[src/rtl/fifo_out_merge_if.sv]
// Handshake bundle for the two-channel FIFO output merger: two input beat
// channels, one merged output channel and the per-channel beat counters.
interface fifo_out_merge_if #(
  parameter int DATA_WIDTH = 8,
  parameter int CNT_WIDTH  = 16
);
  logic [DATA_WIDTH-1:0] data_in0;
  logic                  data_in0_vld;
  logic                  data_in0_rdy;
  logic [DATA_WIDTH-1:0] data_in1;
  logic                  data_in1_vld;
  logic                  data_in1_rdy;
  logic [DATA_WIDTH-1:0] data_out;
  logic                  data_out_src;
  logic                  data_out_vld;
  logic                  data_out_rdy;
  logic [CNT_WIDTH-1:0]  cnt0;
  logic [CNT_WIDTH-1:0]  cnt1;

  modport slave (
    input  data_in0, data_in0_vld, data_in1, data_in1_vld, data_out_rdy,
    output data_in0_rdy, data_in1_rdy, data_out, data_out_src, data_out_vld,
    output cnt0, cnt1
  );

  modport master (
    output data_in0, data_in0_vld, data_in1, data_in1_vld, data_out_rdy,
    input  data_in0_rdy, data_in1_rdy, data_out, data_out_src, data_out_vld,
    input  cnt0, cnt1
  );
endinterface

[src/rtl/fifo_out_merge.sv]
// Round-robin merge of two FIFO output channels into a 2-entry in-order
// output buffer of {src, data}, with saturating per-channel beat counters.
module fifo_out_merge #(
  parameter int DATA_WIDTH = 8,
  parameter int CNT_WIDTH  = 16
) (
  input  logic            clk,
  input  logic            rst,
  fifo_out_merge_if.slave bus
);

  typedef enum logic [1:0] {
    EMPTY = 2'd0,
    ONE   = 2'd1,
    FULL  = 2'd2
  } occ_t;

  localparam logic [CNT_WIDTH-1:0] CNT_MAX = {CNT_WIDTH{1'b1}};
  localparam logic [CNT_WIDTH-1:0] CNT_ONE = {{(CNT_WIDTH-1){1'b0}}, 1'b1};

  occ_t                  occ_r;
  occ_t                  occ_s;
  logic                  last_r;
  logic                  grant_s;
  logic                  can_accept_s;
  logic                  push_s;
  logic                  pop_s;
  logic [DATA_WIDTH-1:0] in_data_s;
  logic [DATA_WIDTH-1:0] head_data_r;
  logic                  head_src_r;
  logic [DATA_WIDTH-1:0] tail_data_r;
  logic                  tail_src_r;
  logic [CNT_WIDTH-1:0]  cnt0_r;
  logic [CNT_WIDTH-1:0]  cnt1_r;

  // Grant and acceptance use only registered state and the vld inputs, so
  // there is no combinational path from data_out_rdy to either input rdy.
  always_comb begin
    grant_s      = 1'b0;
    can_accept_s = 1'b0;
    in_data_s    = {DATA_WIDTH{1'b0}};
    push_s       = 1'b0;
    pop_s        = 1'b0;
    if (bus.data_in0_vld && bus.data_in1_vld) begin
      grant_s = ~last_r;
    end else if (bus.data_in1_vld) begin
      grant_s = 1'b1;
    end else begin
      grant_s = 1'b0;
    end
    can_accept_s = ~rst & (occ_r != FULL) & (bus.data_in0_vld | bus.data_in1_vld);
    if (grant_s) begin
      in_data_s = bus.data_in1;
    end else begin
      in_data_s = bus.data_in0;
    end
    push_s = can_accept_s;
    pop_s  = (occ_r != EMPTY) & bus.data_out_rdy;
  end

  // Occupancy next-state.
  always_comb begin
    occ_s = occ_r;
    case (occ_r)
      EMPTY:   occ_s = push_s ? ONE : EMPTY;
      ONE: begin
        if (push_s && !pop_s) begin
          occ_s = FULL;
        end else if (!push_s && pop_s) begin
          occ_s = EMPTY;
        end else begin
          occ_s = ONE;
        end
      end
      FULL:    occ_s = pop_s ? ONE : FULL;
      default: occ_s = EMPTY;
    endcase
  end

  // Occupancy state register.
  always_ff @(posedge clk) begin
    if (rst) begin
      occ_r <= EMPTY;
    end else begin
      occ_r <= occ_s;
    end
  end

  // Buffer storage: head is the visible beat, tail only fills at FULL.
  always_ff @(posedge clk) begin
    if (rst) begin
      head_data_r <= {DATA_WIDTH{1'b0}};
      head_src_r  <= 1'b0;
      tail_data_r <= {DATA_WIDTH{1'b0}};
      tail_src_r  <= 1'b0;
    end else begin
      case ({push_s, pop_s})
        2'b10: begin
          if (occ_r == EMPTY) begin
            head_data_r <= in_data_s;
            head_src_r  <= grant_s;
          end else begin
            tail_data_r <= in_data_s;
            tail_src_r  <= grant_s;
          end
        end
        2'b01: begin
          head_data_r <= tail_data_r;
          head_src_r  <= tail_src_r;
        end
        2'b11: begin
          head_data_r <= in_data_s;
          head_src_r  <= grant_s;
        end
        default: begin
          head_data_r <= head_data_r;
          head_src_r  <= head_src_r;
        end
      endcase
    end
  end

  // Last-grant register and saturating per-channel transfer counters.
  always_ff @(posedge clk) begin
    if (rst) begin
      last_r <= 1'b1;
      cnt0_r <= {CNT_WIDTH{1'b0}};
      cnt1_r <= {CNT_WIDTH{1'b0}};
    end else begin
      if (push_s) begin
        last_r <= grant_s;
      end
      if (push_s && !grant_s && (cnt0_r != CNT_MAX)) begin
        cnt0_r <= cnt0_r + CNT_ONE;
      end
      if (push_s && grant_s && (cnt1_r != CNT_MAX)) begin
        cnt1_r <= cnt1_r + CNT_ONE;
      end
    end
  end

  assign bus.data_in0_rdy = can_accept_s & ~grant_s;
  assign bus.data_in1_rdy = can_accept_s & grant_s;
  assign bus.data_out     = head_data_r;
  assign bus.data_out_src = head_src_r;
  assign bus.data_out_vld = (occ_r != EMPTY);
  assign bus.cnt0         = cnt0_r;
  assign bus.cnt1         = cnt1_r;

endmodule

[src/flat_wrapper.sv]
// flat-port wrapper written by rule: the top's interface ports become plain ports
module fifo_out_merge_flat 
#(
  parameter int DATA_WIDTH = 8,
  parameter int CNT_WIDTH  = 16
)
  (clk, rst, bus_data_in0, bus_data_in0_vld, bus_data_in1, bus_data_in1_vld, bus_data_out_rdy, bus_data_in0_rdy, bus_data_in1_rdy, bus_data_out, bus_data_out_src, bus_data_out_vld, bus_cnt0, bus_cnt1);
  fifo_out_merge_if #(.DATA_WIDTH(DATA_WIDTH), .CNT_WIDTH(CNT_WIDTH)) bus_i ();
  input  logic clk;
  input  logic rst;
  input wire logic [$bits(bus_i.data_in0)-1:0] bus_data_in0;
  input wire logic [$bits(bus_i.data_in0_vld)-1:0] bus_data_in0_vld;
  input wire logic [$bits(bus_i.data_in1)-1:0] bus_data_in1;
  input wire logic [$bits(bus_i.data_in1_vld)-1:0] bus_data_in1_vld;
  input wire logic [$bits(bus_i.data_out_rdy)-1:0] bus_data_out_rdy;
  output wire logic [$bits(bus_i.data_in0_rdy)-1:0] bus_data_in0_rdy;
  output wire logic [$bits(bus_i.data_in1_rdy)-1:0] bus_data_in1_rdy;
  output wire logic [$bits(bus_i.data_out)-1:0] bus_data_out;
  output wire logic [$bits(bus_i.data_out_src)-1:0] bus_data_out_src;
  output wire logic [$bits(bus_i.data_out_vld)-1:0] bus_data_out_vld;
  output wire logic [$bits(bus_i.cnt0)-1:0] bus_cnt0;
  output wire logic [$bits(bus_i.cnt1)-1:0] bus_cnt1;
  assign bus_i.data_in0 = bus_data_in0;
  assign bus_i.data_in0_vld = bus_data_in0_vld;
  assign bus_i.data_in1 = bus_data_in1;
  assign bus_i.data_in1_vld = bus_data_in1_vld;
  assign bus_i.data_out_rdy = bus_data_out_rdy;
  assign bus_data_in0_rdy = bus_i.data_in0_rdy;
  assign bus_data_in1_rdy = bus_i.data_in1_rdy;
  assign bus_data_out = bus_i.data_out;
  assign bus_data_out_src = bus_i.data_out_src;
  assign bus_data_out_vld = bus_i.data_out_vld;
  assign bus_cnt0 = bus_i.cnt0;
  assign bus_cnt1 = bus_i.cnt1;
  fifo_out_merge #(.DATA_WIDTH(DATA_WIDTH), .CNT_WIDTH(CNT_WIDTH)) u_core (.clk(clk), .rst(rst), .bus(bus_i));
endmodule
[config.mk]
export PLATFORM = ihp-sg13g2
export DESIGN_NAME = fifo_out_merge_flat
export DESIGN_NICKNAME = d
export VERILOG_FILES = /design/src/rtl/fifo_out_merge_if.sv /design/src/rtl/fifo_out_merge.sv /design/src/flat_wrapper.sv
export SDC_FILE = /design/constraint.sdc
export NUM_CORES = 1
export LEC_CHECK = 0
export CORE_ASPECT_RATIO = 0.6
export CORE_MARGIN = 22
export CORE_UTILIZATION = 60
export CTS_CLUSTER_SIZE = 7
export DETAILED_ROUTE_END_ITERATION = 7
export DONT_BUFFER_PORTS = 1
export GPL_ROUTABILITY_DRIVEN = 1
export MAX_ROUTING_LAYER = Metal4
export PLACE_DENSITY = 0.79
export SLEW_MARGIN = 20
export SYNTH_ARGS = -nofsm -noshare
export SYNTH_HDL_FRONTEND = slang
export SYNTH_SLANG_ARGS = --single-unit
[constraint.sdc]
create_clock -name clk -period 1.5 [get_ports clk]
set_clock_uncertainty 0.2 [all_clocks]
set_input_delay 0 -clock clk [delete_from_list [all_inputs] [get_ports clk]]
set_output_delay 0 -clock clk [all_outputs]
set_load 0.1 [all_outputs]
[ihp-sg13g2_excerpts/config.mk]
# Excerpt of ihp-sg13g2/config.mk
# A value set with ?= is a default, which the design's own settings replace.
export DONT_USE_CELLS += \
sg13g2_lgcp_1 \
sg13g2_sighold \
sg13g2_slgcp_1 \
sg13g2_dfrbp_2
export IO_PLACER_V ?= Metal2
export IO_PLACER_H ?= Metal3
export MIN_ROUTING_LAYER    ?= Metal2
export MAX_ROUTING_LAYER    ?= Metal5
[ihp-sg13g2_excerpts/tech.lef]
# Excerpt of ihp-sg13g2/lef/sg13g2_tech.lef
LAYER Metal1
  TYPE ROUTING ;
  DIRECTION HORIZONTAL ;
  PITCH 0.42 ;
  WIDTH 0.16 ;
END Metal1
LAYER Metal2
  TYPE ROUTING ;
  DIRECTION VERTICAL ;
  PITCH 0.48 ;
  WIDTH 0.20 ;
END Metal2
LAYER Metal3
  TYPE ROUTING ;
  DIRECTION HORIZONTAL ;
  PITCH 0.42 ;
  WIDTH 0.20 ;
END Metal3
LAYER Metal4
  TYPE ROUTING ;
  DIRECTION VERTICAL ;
  PITCH 0.48 ;
  WIDTH 0.20 ;
END Metal4
LAYER Metal5
  TYPE ROUTING ;
  DIRECTION HORIZONTAL ;
  PITCH 0.42 ;
  WIDTH 0.20 ;
END Metal5
# Excerpt of ihp-sg13g2/lef/sg13g2_stdcell.lef
SITE CoreSite
  CLASS CORE ;
  SIZE 0.48 BY 3.78 ;
END CoreSite
[ihp-sg13g2_excerpts/setRC.tcl]
# Excerpt of ihp-sg13g2/setRC.tcl
# Resistance in kohm and capacitance in pF, per um of wire. Final timing uses extracted values instead.
set_layer_rc -layer Metal2 -resistance 2.53519E-03 -capacitance 1.69121E-04
set_layer_rc -layer Metal3 -resistance 1.54329E-03 -capacitance 1.82832E-04
set_layer_rc -layer Metal4 -resistance 6.31424E-04 -capacitance 1.66454E-04
set_layer_rc -layer Metal5 -resistance 6.84051E-04 -capacitance 8.57431E-05
set_wire_rc -signal -resistance 2.07259E-03 -capacitance 1.73072E-04
set_wire_rc -clock -resistance 2.48603E-03 -capacitance 1.44812E-04
[ihp-sg13g2_excerpts/cells.lib]
/* Parts of the Liberty data used for synthesis and timing (excerpt, values as in the source). It
   holds, for a selection of cell families, the type with the most total area after synthesis of run
   1. It also covers part of the worst setup path after layout of run 1. Some of that path's arcs
   have their delay table, with only the index points near the path's slews and loads. The other
   tables are samples, cut to their first index points. Other cells, attributes and tables are
   omitted. */
/* ihp-sg13g2/lib/sg13g2_stdcell_typ_1p20V_25C.lib */
library (sg13g2_stdcell_typ_1p20V_25C) {
  delay_model : table_lookup;
  capacitive_load_unit (1,pf);
  leakage_power_unit : "1pW";
  time_unit : "1ns";
  voltage_unit : "1V";
  input_threshold_pct_fall : 50;
  input_threshold_pct_rise : 50;
  nom_temperature : 25;
  nom_voltage : 1.2;
  output_threshold_pct_fall : 50;
  output_threshold_pct_rise : 50;
  slew_lower_threshold_pct_fall : 20;
  slew_lower_threshold_pct_rise : 20;
  slew_upper_threshold_pct_fall : 80;
  slew_upper_threshold_pct_rise : 80;
  operating_conditions (sg13g2_stdcell_typ_1p20V_25C) {
    process : 1;
    temperature : 25;
    voltage : 1.2;
  }
  power_lut_template (POWER_7x7ds1) {
    variable_1 : input_transition_time;
    variable_2 : total_output_net_capacitance;
  }
  lu_table_template (TIMING_DELAY_7x7ds1) {
    variable_1 : input_net_transition;
    variable_2 : total_output_net_capacitance;
  }
  power_lut_template (passive_POWER_7x1ds1) {
    variable_1 : input_transition_time;
  }
  cell (sg13g2_dfrbpq_1) {
    area : 48.9888;
    cell_leakage_power : 510.516;
    pin (Q) {
      direction : "output";
      function : "IQ";
    }
    pin (CLK) {
      direction : "input";
      capacitance : 0.00276968;
      internal_power () {
        rise_power (passive_POWER_7x1ds1) {
          index_1 ("0.0186, 0.0966, 0.174");
          values ( \
            "0.0110468, 0.0106605, 0.0106869" \
          );
        }
      }
    }
    pin (D) {
      direction : "input";
      capacitance : 0.00141962;
    }
    pin (RESET_B) {
      direction : "input";
      capacitance : 0.00508666;
    }
    ff (IQ,IQN) {
      clear : "RESET_B'";
      clocked_on : "CLK";
      next_state : "D";
    }
  }
  cell (sg13g2_dlygate4sd3_1) {
    area : 16.3296;
    pin (X) {
      direction : "output";
      function : "A";
      timing () {
        related_pin : "A";
        timing_sense : positive_unate;
        timing_type : combinational;
        cell_rise (TIMING_DELAY_7x7ds1) {
          index_1 ("0.0186, 0.0966");
          index_2 ("0.001, 0.0234");
          values ( \
            "0.345051, 0.422955", \
            "0.385669, 0.463611" \
          );
        }
        cell_fall (TIMING_DELAY_7x7ds1) {
          index_1 ("0.0186, 0.0966");
          index_2 ("0.001, 0.0234");
          values ( \
            "0.35893, 0.437052", \
            "0.402075, 0.480173" \
          );
        }
      }
    }
    pin (A) {
      direction : "input";
      capacitance : 0.00150175;
    }
  }
  cell (sg13g2_mux2_1) {
    area : 18.144;
    cell_leakage_power : 246.339;
    pin (X) {
      direction : "output";
      function : "(!S*A0)+(S*A1)";
      internal_power () {
        related_pin : "S";
        rise_power (POWER_7x7ds1) {
          index_1 ("0.0186, 0.0966, 0.174");
          index_2 ("0.001, 0.0234");
          values ( \
            "0.00907677, 0.00945737", \
            "0.00898543, 0.00934673", \
            "0.00895423, 0.00924473" \
          );
        }
      }
    }
    pin (A0) {
      direction : "input";
      capacitance : 0.00278055;
    }
    pin (A1) {
      direction : "input";
      capacitance : 0.00288461;
    }
    pin (S) {
      direction : "input";
      capacitance : 0.00505031;
    }
  }
  cell (sg13g2_nor2_1) {
    area : 7.2576;
    cell_leakage_power : 82.9235;
    pin (Y) {
      direction : "output";
      function : "!(A+B)";
      timing () {
        related_pin : "B";
        timing_sense : negative_unate;
        timing_type : combinational;
        cell_rise (TIMING_DELAY_7x7ds1) {
          index_1 ("0.0186, 0.0966");
          index_2 ("0.001, 0.0234");
          values ( \
            "0.0354437, 0.167884", \
            "0.0583183, 0.203188" \
          );
        }
        cell_fall (TIMING_DELAY_7x7ds1) {
          index_1 ("0.0966, 0.174");
          index_2 ("0.001, 0.0234, 0.039");
          values ( \
            "0.0431965, 0.119781, 0.157191", \
            "0.0545436, 0.154157, 0.198188" \
          );
        }
      }
    }
    pin (A) {
      direction : "input";
      capacitance : 0.00304068;
    }
    pin (B) {
      direction : "input";
      capacitance : 0.00291906;
    }
  }
}
Word-level counts from Yosys, hierarchy flattened

Index checks and enable logic that the tools add are counted.

Flip-flop bits (word level): 53
Input port bits: 21
Output and inout bits: 44
Logic and storage cells: 56

Add/subtract/negate cells: 2
Eq/ne operators: 9
Mux-type cells: 12
Bitwise logic cells: 10
Reduce and logical (&&, ||, !) cells: 15

Operator list:

| cell                                          | number |
|---|---|
| adder 16 x 1 -> 16 bit, second input constant | 2 |
| != test 16 bit, second input constant         | 2 |
| one-hot mux 8 bit (3 select lines)            | 1 |
| 2-to-1 mux 8 bit                              | 2 |
| logical AND 1 bit                             | 7 |
| == test 2 bit, second input constant          | 3 |
| one-hot mux 2 bit (3 select lines)            | 1 |
| bitwise AND 1 bit                             | 5 |
| 2-to-1 mux 1 bit                              | 5 |
| == test 2 x 1 -> 1 bit, second input constant | 2 |
| 2-to-1 mux 2 bit                              | 2 |
| NOT 1 bit                                     | 4 |
| AND reduction 2 bit                           | 2 |
| zero test 1 bit                               | 3 |
| one-hot mux 1 bit (3 select lines)            | 1 |
| nonzero test 3 bit                            | 1 |
| zero test 2 bit                               | 1 |
| != test 2 x 1 -> 1 bit, second input constant | 1 |
| != test 2 bit, second input constant          | 1 |
| nonzero test 2 bit                            | 1 |
| bitwise OR 1 bit                              | 1 |

Longest topological paths before layout

Gate-level depths: netlist of run 1.

Word-level depth: 8
Gate-level depth with buffers: 7
Gate-level depth less buffers: 6

Worst setup path after synthesis of run 1

No wires, ideal clock.

Path kind: register to register
Start point: register u_core.cnt1_r[4] (netlist: u_core.bus.cnt1[4])
End point: register u_core.cnt1_r[1] (netlist: u_core.bus.cnt1[1])
Setup time: 0.124 ns
Arrival time: 1.503 ns
Data required time: 1.176 ns
Path slack: -0.327 ns
Cell stages (with the launch flop): 6
Path buffers: 0
Period minus slack after synthesis: 1.827 ns
Path through: dfrbpq_1 > nand4_1 > nor4_2 > nand3b_1 > xor2_1 > nor2_1

Cells in the longest elaborated chain, start to end: 2

Ends and longest elaborated chain:

| element                | RTL line              | text |
|---|---|---|
| start, declared        | fifo_out_merge.sv:34  | `logic [CNT_WIDTH-1:0] cnt1_r;` |
| start signal, assigned | fifo_out_merge.sv:128 | `cnt1_r <= {CNT_WIDTH{1'b0}};` |
| start signal, assigned | fifo_out_merge.sv:137 | `cnt1_r <= cnt1_r + CNT_ONE;` |
| != test 16 bit         | fifo_out_merge.sv:136 | `if (push_s && grant_s && (cnt1_r != CNT_MAX)) begin` |
| logical AND 1 bit      | fifo_out_merge.sv:136 |  |

No other way between the ends.
A chain may end at the register's enable or synchronous reset.

Final worst setup path of run 1

Start point: input bus_data_out_rdy
End point: register u_core.tail_data_r[0]

Cells in the longest elaborated chain, start to end: 3

Ends and longest elaborated chain:

| element                       | RTL line              | text |
|---|---|---|
| start, declared               | flat_wrapper.sv:15    | `input wire logic [$bits(bus_i.data_out_rdy)-1:0] bus_data_out_rdy;` |
| bitwise AND 1 bit             | fifo_out_merge.sv:58  | `pop_s = (occ_r != EMPTY) & bus.data_out_rdy;` |
| == test 2 bit                 | fifo_out_merge.sv:97  | `case ({push_s, pop_s})` |
| AND reduction 2 bit (no line) | -                     |  |
| end signal, assigned          | fifo_out_merge.sv:94  | `tail_data_r <= {DATA_WIDTH{1'b0}};` |
| end signal, assigned          | fifo_out_merge.sv:103 | `tail_data_r <= in_data_s;` |
| end, declared                 | fifo_out_merge.sv:31  | `logic [DATA_WIDTH-1:0] tail_data_r;` |

No other way between the ends.

Cells and area after synthesis of run 1, for the excerpt's cell types

Cells by type:

| library cell     | number | total area (sq um) |
|---|---|---|
| dfrbpq_1         | 53     | 2596.4 |
| mux2_1           | 20     | 362.9 |
| nor2_1           | 45     | 326.6 |
| other types (25) | 189    | 1841.6 |
| total            | 307    | 5127.5 |

Worst setup path after layout of run 1, arc by arc

With extracted wires. A load is pins plus wire; the timer also models wire resistance, so a delay can differ from the table's value at that load.

Path kind: input to register
Arrival at the input port: 0.0000 ns

Arcs:

| library cell  | timing arc | transitions  | wire delay to the input (ns) | input transition (ns) | load capacitance (pF) | arc delay (ns) | arrival at the output (ns) |
|---|---|---|---|---|---|---|---|
| dlygate4sd3_1 | A to X     | fall to fall | 0.0002                       | 0.0004                | 0.0111                | 0.3842         | 0.3844 |
| nor2_1        | B to Y     | fall to rise | 0.0001                       | 0.0609                | 0.0052                | 0.0741         | 0.4586 |
| dlygate4sd3_1 | A to X     | rise to rise | 0.0000                       | 0.0665                | 0.0133                | 0.4127         | 0.8714 |
| nor2b_1       | B_N to Y   | rise to rise | 0.0002                       | 0.0727                | 0.0056                | 0.1220         | 0.9936 |
| buf_1         | A to X     | rise to rise | 0.0001                       | 0.0767                | 0.0394                | 0.1851         | 1.1788 |
| nor2_1        | B to Y     | rise to fall | 0.0005                       | 0.1659                | 0.0040                | 0.0666         | 1.2459 |
| nor3_1        | B to Y     | fall to rise | 0.0000                       | 0.0454                | 0.0039                | 0.1060         | 1.3519 |

Arrival time: 1.3520 ns
Data required time: 1.4001 ns
Path slack: 0.0481 ns

==> results of run 1 <==
## cell families after synthesis
group           Yosys count  synth area share (%)
other cells               1                 0.142
flops                    53                  50.6
xor+xnor                 15                  4.25
compound gates           38                  7.86
mux                      20                  7.08
simple gates            155                  26.9
buf+inv                  25                  3.11
## state kept, by name, summed over array words and instances (netlist names)
signal / flops
u_core.last_r: 1
u_core.bus.cnt1: 16
u_core.tail_src_r: 1
u_core.bus.data_out_src: 1
u_core.occ_r: 2
u_core.tail_data_r: 8
u_core.bus.cnt0: 16
u_core.bus.data_out: 8
## power groups by stage
stage / Clock [mW] / Combinational [mW] / Sequential (mW)
floorplan: 0 / 0.153 / 2.09
global placement: 0 / 0.281 / 2.00
detailed placement: 0 / 0.285 / 2.00
CTS: 0.588 / 0.306 / 1.97
global route: 0.638 / 0.335 / 1.98
finish: 0.577 / 0.315 / 1.98
## worst paths after layout
path,from,to,slack [ns],cells past startpoint
worst min register to register,u_core.tail_data_r[5],u_core.tail_data_r[5],0.11,2
worst max-delay path,bus_data_out_rdy,u_core.tail_data_r[0],0.05,7
worst max register to register,u_core.occ_r[1],u_core.bus.data_out_src,0.06,6
worst min-delay path,rst,u_core.bus.cnt0[14],-0.38,1
## cell usage in the layout, fill, tap and decap left out, drive strengths merged, types with 2 or more instances in the layout
| cell type | n |
|---|---|
| a21o | 13 |
| a21oi | 13 |
| a221oi | 2 |
| and2 | 15 |
| and3 | 3 |
| and4 | 3 |
| buf | 77 |
| dfrbpq | 53 |
| dlygate4sd3 | 9 |
| inv | 18 |
| mux2 | 20 |
| nand2 | 19 |
| nand2b | 5 |
| nand3 | 10 |
| nand3b | 2 |
| nand4 | 10 |
| nor2 | 46 |
| nor2b | 6 |
| nor3 | 24 |
| nor4 | 11 |
| o21ai | 10 |
| tiehi | 53 |
| xnor2 | 13 |
| xor2 | 2 |
## cell type report
| class | instances | area, um^2 | share of cell area [%] |
|---|---|---|---|
| multi-input cells | 228 | 2430 | 38.2 |
| repair buffers | 73 | 646 | 10.1 |
| flip-flops and latches | 53 | 2650 | 41.6 |
| inverters | 15 | 83.5 | 1.31 |
| clock inverters | 3 | 16.3 | 0.256 |
| tie cells | 53 | 385 | 6.03 |
| clock buffers | 13 | 160 | 2.50 |
## synth_stat cells (all sizes together)
library cell  count
a21o             13
a21oi            13
a221oi            2
and2             15
and3              3
and4              3
buf              10
dfrbpq           53
inv              15
mux2             20
nand2            19
nand2b            5
nand3            10
nand3b            2
nand4            10
nor2             46
nor2b             6
nor3             24
nor4             11
o21ai            10
or4               1
tiehi             1
xnor2            13
xor2              2
## routing by layer
metal   GRT usage (%)  up-vias  share of wire (%)
Metal3           11.6       85                 45
Metal4          0.189        0                5.4
Metal5              -        -                  0
Metal1              -     1310                  -
Metal2           18.1     1058                 50
## through the flow
| stage | util, % | total power [mW] | TNS (ns) | hold WS (ns) | instances |
|---|---|---|---|---|---|
| detailed placement | 73.1 | 2.29 | 0 | -0.115 | 407 |
| global placement | 73.1 | 2.28 | 0 | -0.119 | 407 |
| global route | 78.7 | 2.95 | -0.0287 | -0.390 | 438 |
| finish | 78.7 | 2.87 | 0 | -0.377 | 438 |
| floorplan | - | 2.25 | -0.459 | -0.0708 | 359 |
| CTS | 77.3 | 2.87 | 0 | -0.374 | 432 |
## what timing repair did
item,in CTS,in global routing
setup buffers,0,6
endpoints found under the hold margin,51,44
gates resized for setup,1,15
pin swaps,1,6
endpoints found under the setup margin,1,24
==> impl_metrics.ini, run 1 <==
[sta]
max_slew.worst_pin.slew_ns = 0.482
hold_violations = 44
pins_over_their_fanout_limit = 0
timing.max_slew.rel_slack_pct = 80.8
fin_hold_ws_ns = -0.377
max_freq_mhz = 689
post-route-period-util_pct = 96.8
period_minus_slack_ns = 1.45
setup_viol = 0
setup_repair_after_global_routing_missed_its_margin = true
layout_setup_ws_ns = 0.0481
finalMaxSlewViolations = 0

[min_path]
worst_hold_path_class = in -> reg

[clock_tree]
numCtsBuffers = 9
worstSkewPairLatency_ns = 0.24
clock_path_buffers = 2
cts_hold_buffers = 9
cts.htree.levels = 3
clock-root-buffer = buf_4
cts.sink_count = 53
cts_tree = built
clock_pin_slew_on_the_worst_setup_and_hold_paths_ns = 0.05

[worst_setup_path]
critPathBufInv = 3
timing_worst_setup_path_type = in -> reg
crit_path_max_incr_delay_ns = 0.41
critPathTopFamily = buffers and inverters
cp-end-kind = flop
crit_slowest_cell = dlygate4sd3_1
worstPathMaxFanout = 8
setup.worst_path.start_class = primary input
worstPathCellList = dlygate4sd3_1 -> nor2_1 -> dlygate4sd3_1 -> nor2b_1 -> buf_1 -> nor2_1 -> nor3_1
crit_arrival_ns = 1.35
worst_ep_required_time_ns = 1.40

[detailed_routing]
avgViaCountPerCell = 5.60
wl_metal4_um = 552
drt_first_pass_iters = 4
post-route-drc-count = 0
detailroute.wirelength.metal3_um = 4610
num_vias = 2453
routed_wl_um = 10300
wirelength_metal2_um = 5110
postRouteAntennaNets = 0
drt-initial-drc-count = 146
routed_wire_length_per_instance_um = 23.4

[global_routing]
antenna_found_initial = 0
grt-ovfl-total = 0
global_route_usage_over_all_layers_pct = 10.1
grt_max_degree = 46
grt_first_pass_wirelength_um = 15700
vias_in_the_first_global_route = 2447

[logic_synthesis]
syn-instance-count = 307
synth-seq-cells = 53
yosysSeqAreaShare_pct = 50.6
netlist_area_um2 = 5130
yosysTopAreaCellShare_pct = 50.6
netlist_top_cells_area = dfrbpq_1 (51%), mux2_1 (7.1%), nor2_1 (6.4%)
synth_warnings = 1
syn_area_per_cell_um2 = 16.7
post-synth-top-area-cell = dfrbpq_1
synthDistinctLibCells = 28

[cells_and_area]
areaGrowthSynthToFinish_pct = 24.4
nFillCells = 333
post_route_cells_drive_above_1_share_pct = 14.6
diodes = 0
final_design_area_no_fill_um2 = 6380
net_count_of_the_finished_layout = 454

[die]
dieArea_um2 = 18900
tapCellCount = 0
ioPinCount = 65
floorplan.die.height_um = 116
placeableCoreArea_um2 = 8100
fp-row-count = 18
start_util_pct = 63.3
fp.dieW_um = 163

[flow_run]
drv_cap = 0

[placed_design]
port_buffers = 0
pre_cts_slack_ns = 0.0193
dpl-instance-area_um2 = 5920
gp_weighted_congestion = 0.629
dpl.hpwl_um = 7500

[power]
irDropWorstVdd_mv = 5.65
seq_power_share_pct = 68.9
p_sw_share_pct = 19.2
power.share.combinational_pct = 11.0
power_switching_mw = 0.551
power_leakage_nw = 142
power.internal_mw = 2.32
power_density_nw_per_um2 = 450
clockPowerShare_pct = 20.1

[outcome]
failed_checks = negative hold slack
status = complete, but fails checks
(Power assumes the default switching activity.)
==> run 2, diff against run 1 <==
--- a/config.mk
+++ b/config.mk
@@ -5,15 +5,14 @@
 export SDC_FILE = /design/constraint.sdc
 export NUM_CORES = 1
 export LEC_CHECK = 0
+export BUFFER_PORTS_ARGS = -buffer_cell sg13g2_buf_1
 export CORE_ASPECT_RATIO = 0.6
 export CORE_MARGIN = 22
-export CORE_UTILIZATION = 60
-export CTS_CLUSTER_SIZE = 7
+export CORE_UTILIZATION = 55
 export DETAILED_ROUTE_END_ITERATION = 7
-export DONT_BUFFER_PORTS = 1
 export GPL_ROUTABILITY_DRIVEN = 1
 export MAX_ROUTING_LAYER = Metal4
-export PLACE_DENSITY = 0.79
+export PLACE_DENSITY = 0.81
 export SLEW_MARGIN = 20
 export SYNTH_ARGS = -nofsm -noshare
 export SYNTH_HDL_FRONTEND = slang
==> run 2 against run 1 <==
  * Combinational power up 16%
  * The run now ends clean
  * Via count up 5.3%
  * Worst hold slack gained 0.42 ns
  * Critical path type unchanged
  * Sequential cell count unchanged
  * Die area grew 6.1%
  * Setup slack improved by 0.0084 ns
  * Design area is 7.0% higher
==> impl_metrics.ini, run 2 (synthesized netlist as in run 1, its figures left out) <==
[outcome]
status = finished, final reports clean

[die]
dieArea_um2 = 20000
placeableCoreArea_um2 = 8930
ioPinCount = 65
tapCellCount = 0
floorplan.die.height_um = 119
fp-row-count = 19
fp.dieW_um = 169
start_util_pct = 57.4

[placed_design]
dpl.hpwl_um = 7890
port_buffers = 64
gp_weighted_congestion = 0.641
dpl-instance-area_um2 = 6160
post-place-cells = 434

[global_routing]
grt-ovfl-total = 0
vias_in_the_first_global_route = 2702
grt_first_pass_wirelength_um = 16600
global_route_usage_over_all_layers_pct = 10.0
antenna_found_initial = 0
grt_max_degree = 9

[clock_tree]
worstSkewPairLatency_ns = 0.23
clock-root-buffer = buf_4
cts.sink_count = 53
clock_pin_slew_on_the_worst_setup_and_hold_paths_ns = 0.05
clock_path_buffers = 2
numCtsBuffers = 9
cts_tree = built
cts.htree.levels = 3

[power]
power_density_nw_per_um2 = 426
power_leakage_nw = 169
irDropWorstVdd_mv = 5.59
fin_total_pwr_mw = 2.91

[sta]
max_freq_mhz = 693
pins_over_their_fanout_limit = 0
hold_violations = 0
setup_repair_after_global_routing_missed_its_margin = true
period_minus_slack_ns = 1.44
max_slew.worst_pin.slew_ns = 0.431
setup_viol = 0
post-route-period-util_pct = 96.2
timing.max_slew.rel_slack_pct = 82.8
finalMaxSlewViolations = 0

[cells_and_area]
diodes = 0
post_route_cells_drive_above_1_share_pct = 14.2
finish.utilization_pct = 76.4
net_count_of_the_finished_layout = 495
mostFrequentLayoutCells = buf_1 (81), tiehi (53), nor2_1 (45)
final_design_area_no_fill_um2 = 6820
areaGrowthSynthToFinish_pct = 33.1
layoutNonFillerInstCount = 479
mostFrequentLayoutCell = buf_1

[detailed_routing]
routed_wire_length_per_instance_um = 22.0
postRouteAntennaNets = 0
avgViaCountPerCell = 5.39
drt-initial-drc-count = 118
num_vias = 2582
drt_first_pass_iters = 5
routed_wl_um = 10500
post-route-drc-count = 0

[worst_setup_path]
timing_worst_setup_path_type = in -> reg
worstPathMaxFanout = 8
crit_arrival_ns = 1.36
setup.worst_path.start_class = primary input
worst_ep_required_time_ns = 1.41
cp-end-kind = flop

[flow_run]
drv_cap = 0

[min_path]
worst_hold_path_class = in -> reg
[run 2: power breakdown]
group | switching (mW) | internal [mW]
combinational | 0.234 | 0.130
clock | 0.307 | 0.257
sequential | 0.0190 | 1.96
total | 0.559 | 2.35
[run 2: worst max-delay path: stages]
cell and delay [ns]:
dlygate4sd3_1 0.36, buf_1 0.17, buf_2 0.17, nor2_1 0.14
nand2b_1 0.22, buf_1 0.17, nor2_1 0.08, nor3_1 0.05
[run 2: stage by stage]
| step | setup TNS, ns | setup slack, ns | hold slack, ns |
|---|---|---|---|
| detailed placement | -0.129 | -0.0664 | 0.0893 |
| CTS | 0 | 0.0128 | 0.00538 |
| global placement | 0 | 0.0758 | 0.0927 |
| global route | -0.0301 | -0.0142 | 0.0443 |
| finish | 0 | 0.0565 | 0.0422 |
| floorplan | -0.459 | -0.0922 | -0.0708 |
[run 2: final timing paths]
kind                            depth (start not counted)  slack [ns]                    end                from
worst max register to register                          7        0.09    u_core.bus.cnt0[13]       u_core.last_r
worst min-delay path                                    4        0.04        u_core.occ_r[0]    bus_data_in0_vld
worst min register to register                          2        0.11     u_core.bus.cnt0[4]  u_core.bus.cnt0[4]
worst max-delay path                                    8        0.06  u_core.tail_data_r[6]                 rst
[run 2: timing repair]
item	CTS	global route
endpoints found under the hold margin	24	0
resized for setup	3	12
setup buffers	5	3
setup endpoints to repair	4	34
pin swaps	2	4
hold buffers	21	0
[run 2: layer usage]
layer | track usage (%) | part of all wire (%) | wire length (um) | vias up
Metal1 | - | - | - | 1389
Metal2 | 17.7 | 54 | 5650 | 1141
Metal3 | 11.7 | 44 | 4630 | 52
Metal4 | 0 | 2.6 | 271 | 0
Metal5 | - | 0 | 0 | -
[run 2: cell type report]
cell class,instances,area (um^2)
Multi-Input combinational cell,228,2430
Fill cell,396,2100
Inverter,15,83.5
Clock buffer,13,160
Tie cell,53,385
Timing Repair Buffer,114,1100
Clock inverter,3,16.3
Sequential cell,53,2650
==> run 3, diff against run 2 <==
--- a/config.mk
+++ b/config.mk
@@ -8,11 +8,11 @@
 export BUFFER_PORTS_ARGS = -buffer_cell sg13g2_buf_1
 export CORE_ASPECT_RATIO = 0.6
 export CORE_MARGIN = 22
-export CORE_UTILIZATION = 55
+export CORE_UTILIZATION = 50
 export DETAILED_ROUTE_END_ITERATION = 7
 export GPL_ROUTABILITY_DRIVEN = 1
 export MAX_ROUTING_LAYER = Metal4
-export PLACE_DENSITY = 0.81
+export PLACE_DENSITY = 0.78
 export SLEW_MARGIN = 20
 export SYNTH_ARGS = -nofsm -noshare
 export SYNTH_HDL_FRONTEND = slang
==> constraint.sdc (replaced) <==
create_clock -name clk -period 1.31 [get_ports clk]
set_clock_uncertainty 0.2 [all_clocks]
set_input_delay 0 -clock clk [delete_from_list [all_inputs] [get_ports clk]]
set_output_delay 0 -clock clk [all_outputs]
set_load 0.1 [all_outputs]
==> run 3 against run 2 <==
  * Sequential power increased by 14%
  * Critical endpoint is now u_core.bus.cnt0[8]
  * The flow now finishes with violations (negative setup slack)
  * Design area increased by 11%
  * Die area up 6.8%
  * Core utilization is 0.23 points higher
  * Sequential share of layout area fell by 3.8 points
  * Global-route usage rose by 0.31 points
  * Highest routed layer unchanged
  * Combinational power is 33% higher
  * Critical path depth did not move
  * Sequential cell count is the same
  * Register-to-register slack got worse by 0.17 ns
  * Clock-buffer cell count down 1
  * Largest cell class unchanged
  * Clock power is 13% higher
==> impl_metrics.ini, run 3 (synthesized netlist as in run 1, its figures left out) <==
[outcome]
status = complete, but fails checks
failed_checks = negative setup slack

[cells_and_area]
mostFrequentLayoutCells = buf_1 (126), tiehi (53), nor2_1 (41)
areaGrowthSynthToFinish_pct = 47.6
net_count_of_the_finished_layout = 553
layoutNonFillerInstCount = 536
post_route_cells_drive_above_1_share_pct = 18.8
finish.utilization_pct = 76.7
ff_latch_area_um2 = 2650
multi_input_area_um2 = 2580
diodes = 0
mostFrequentLayoutCell = buf_1
nFillCells = 434

[detailed_routing]
avgViaCountPerCell = 5.52
routed_wire_length_per_instance_um = 24.0
postRouteAntennaNets = 0
drt-initial-drc-count = 177
drt_first_pass_iters = 4
wirelength_metal2_um = 6900
detailroute.wirelength.metal3_um = 5310
wl_metal4_um = 669
post-route-drc-count = 0
routed_wl_um = 12900
num_vias = 2961

[worst_setup_path]
cp-end-kind = flop
setup.worst_path.start_class = flop
timing_worst_setup_path_type = reg -> reg
worstPathMaxFanout = 7
worst_ep_required_time_ns = 1.21
crit_arrival_ns = 1.29

[placed_design]
port_buffers = 64
dpl.hpwl_um = 8510
pre_cts_slack_ns = -0.0271
gp_weighted_congestion = 0.624
post-place-cells = 456

[sta]
layout_setup_ws_ns = -0.0784
timing.max_slew.rel_slack_pct = 82.0
fin_setup_tns_ns = -0.673
fin_hold_ws_ns = 0.0379
setup_viol = 22
post-route-period-util_pct = 106
pins_over_their_fanout_limit = 0
max_freq_mhz = 720
setup_repair_after_global_routing_missed_its_margin = true
finalMaxSlewViolations = 0
hold_violations = 0
max_slew.worst_pin.slew_ns = 0.452
period_minus_slack_ns = 1.39

[clock_tree]
clock_pin_slew_on_the_worst_setup_and_hold_paths_ns = 0.05
clock-root-buffer = buf_4
clock_path_buffers = 2
worstSkewPairLatency_ns = 0.24
numCtsBuffers = 9
cts_tree = built
cts.sink_count = 53
cts.htree.levels = 3

[die]
dieArea_um2 = 21400
fp-row-count = 20
placeableCoreArea_um2 = 9870
floorplan.die.height_um = 122
fp.dieW_um = 175
ioPinCount = 65
tapCellCount = 0
start_util_pct = 51.9

[global_routing]
grt_max_degree = 9
antenna_found_initial = 0
grt_first_pass_wirelength_um = 18400
vias_in_the_first_global_route = 2841
grt-ovfl-total = 0
global_route_usage_over_all_layers_pct = 10.3

[power]
irDropWorstVdd_mv = 14.1
power_leakage_nw = 190
power_density_nw_per_um2 = 447

[min_path]
worst_hold_path_class = in -> reg

[flow_run]
drv_cap = 0
==> run 3: stage by stage <==
stage | cell area, um^2 | power, mW
after global routing | 7570 | 3.49
after global placement | 6410 | 2.67
final | 7570 | 3.38
after detailed placement | 6410 | 2.68
after CTS | 7100 | 3.36
after floorplan | 5620 | 2.57
==> run 3: critical path: stages (launching register included) <==
cell and delay [ns]:
dfrbpq_2 0.21, nand2b_1 0.08, nand4_1 0.16, buf_4 0.14
buf_1 0.09, buf_8 0.08, nor3_2 0.12, xnor2_1 0.11
nor2_1 0.07
==> run 3: final timing paths <==
check             slack [ns]  depth (start not counted)                  to         startpoint
setup / recovery       -0.08                          8  u_core.bus.cnt0[8]      u_core.last_r
hold / removal          0.04                          4     u_core.occ_r[0]   bus_data_in0_vld
setup reg to reg       -0.08                          8  u_core.bus.cnt0[8]      u_core.last_r
hold reg to reg         0.11                          2   u_core.tail_src_r  u_core.tail_src_r
==> run 3: layout make-up <==
cell class | count | area share [%]
Inverter | 15 | 1.34
Tie cell | 53 | 5.08
Timing Repair Buffer | 172 | 22.2
Clock buffer | 12 | 2.01
Multi-Input combinational cell | 228 | 34.1
Sequential cell | 53 | 35.1
Clock inverter | 3 | 0.216
==> run 3: repair_timing <==
item / in CTS / in global routing
hold endpoints to repair: 26 / 0
hold buffers: 25 / 0
pin swaps: 12 / 22
gates resized for setup: 5 / 41
setup endpoints to repair: 16 / 47
setup buffers: 11 / 30
==> run 3: layer usage <==
metal | vias to the layer above | GRT usage [%] | share of wire [%]
Metal4 | 0 | 0.0209 | 5.2
Metal1 | 1508 | - | -
Metal2 | 1348 | 18.5 | 54
Metal5 | - | - | 0
Metal3 | 105 | 11.9 | 41
==> run 3: power by group <==
part | internal, mW | switching (mW)
Combinational | 0.188 | 0.297
Sequential | 2.24 | 0.0165
Clock | 0.286 | 0.351
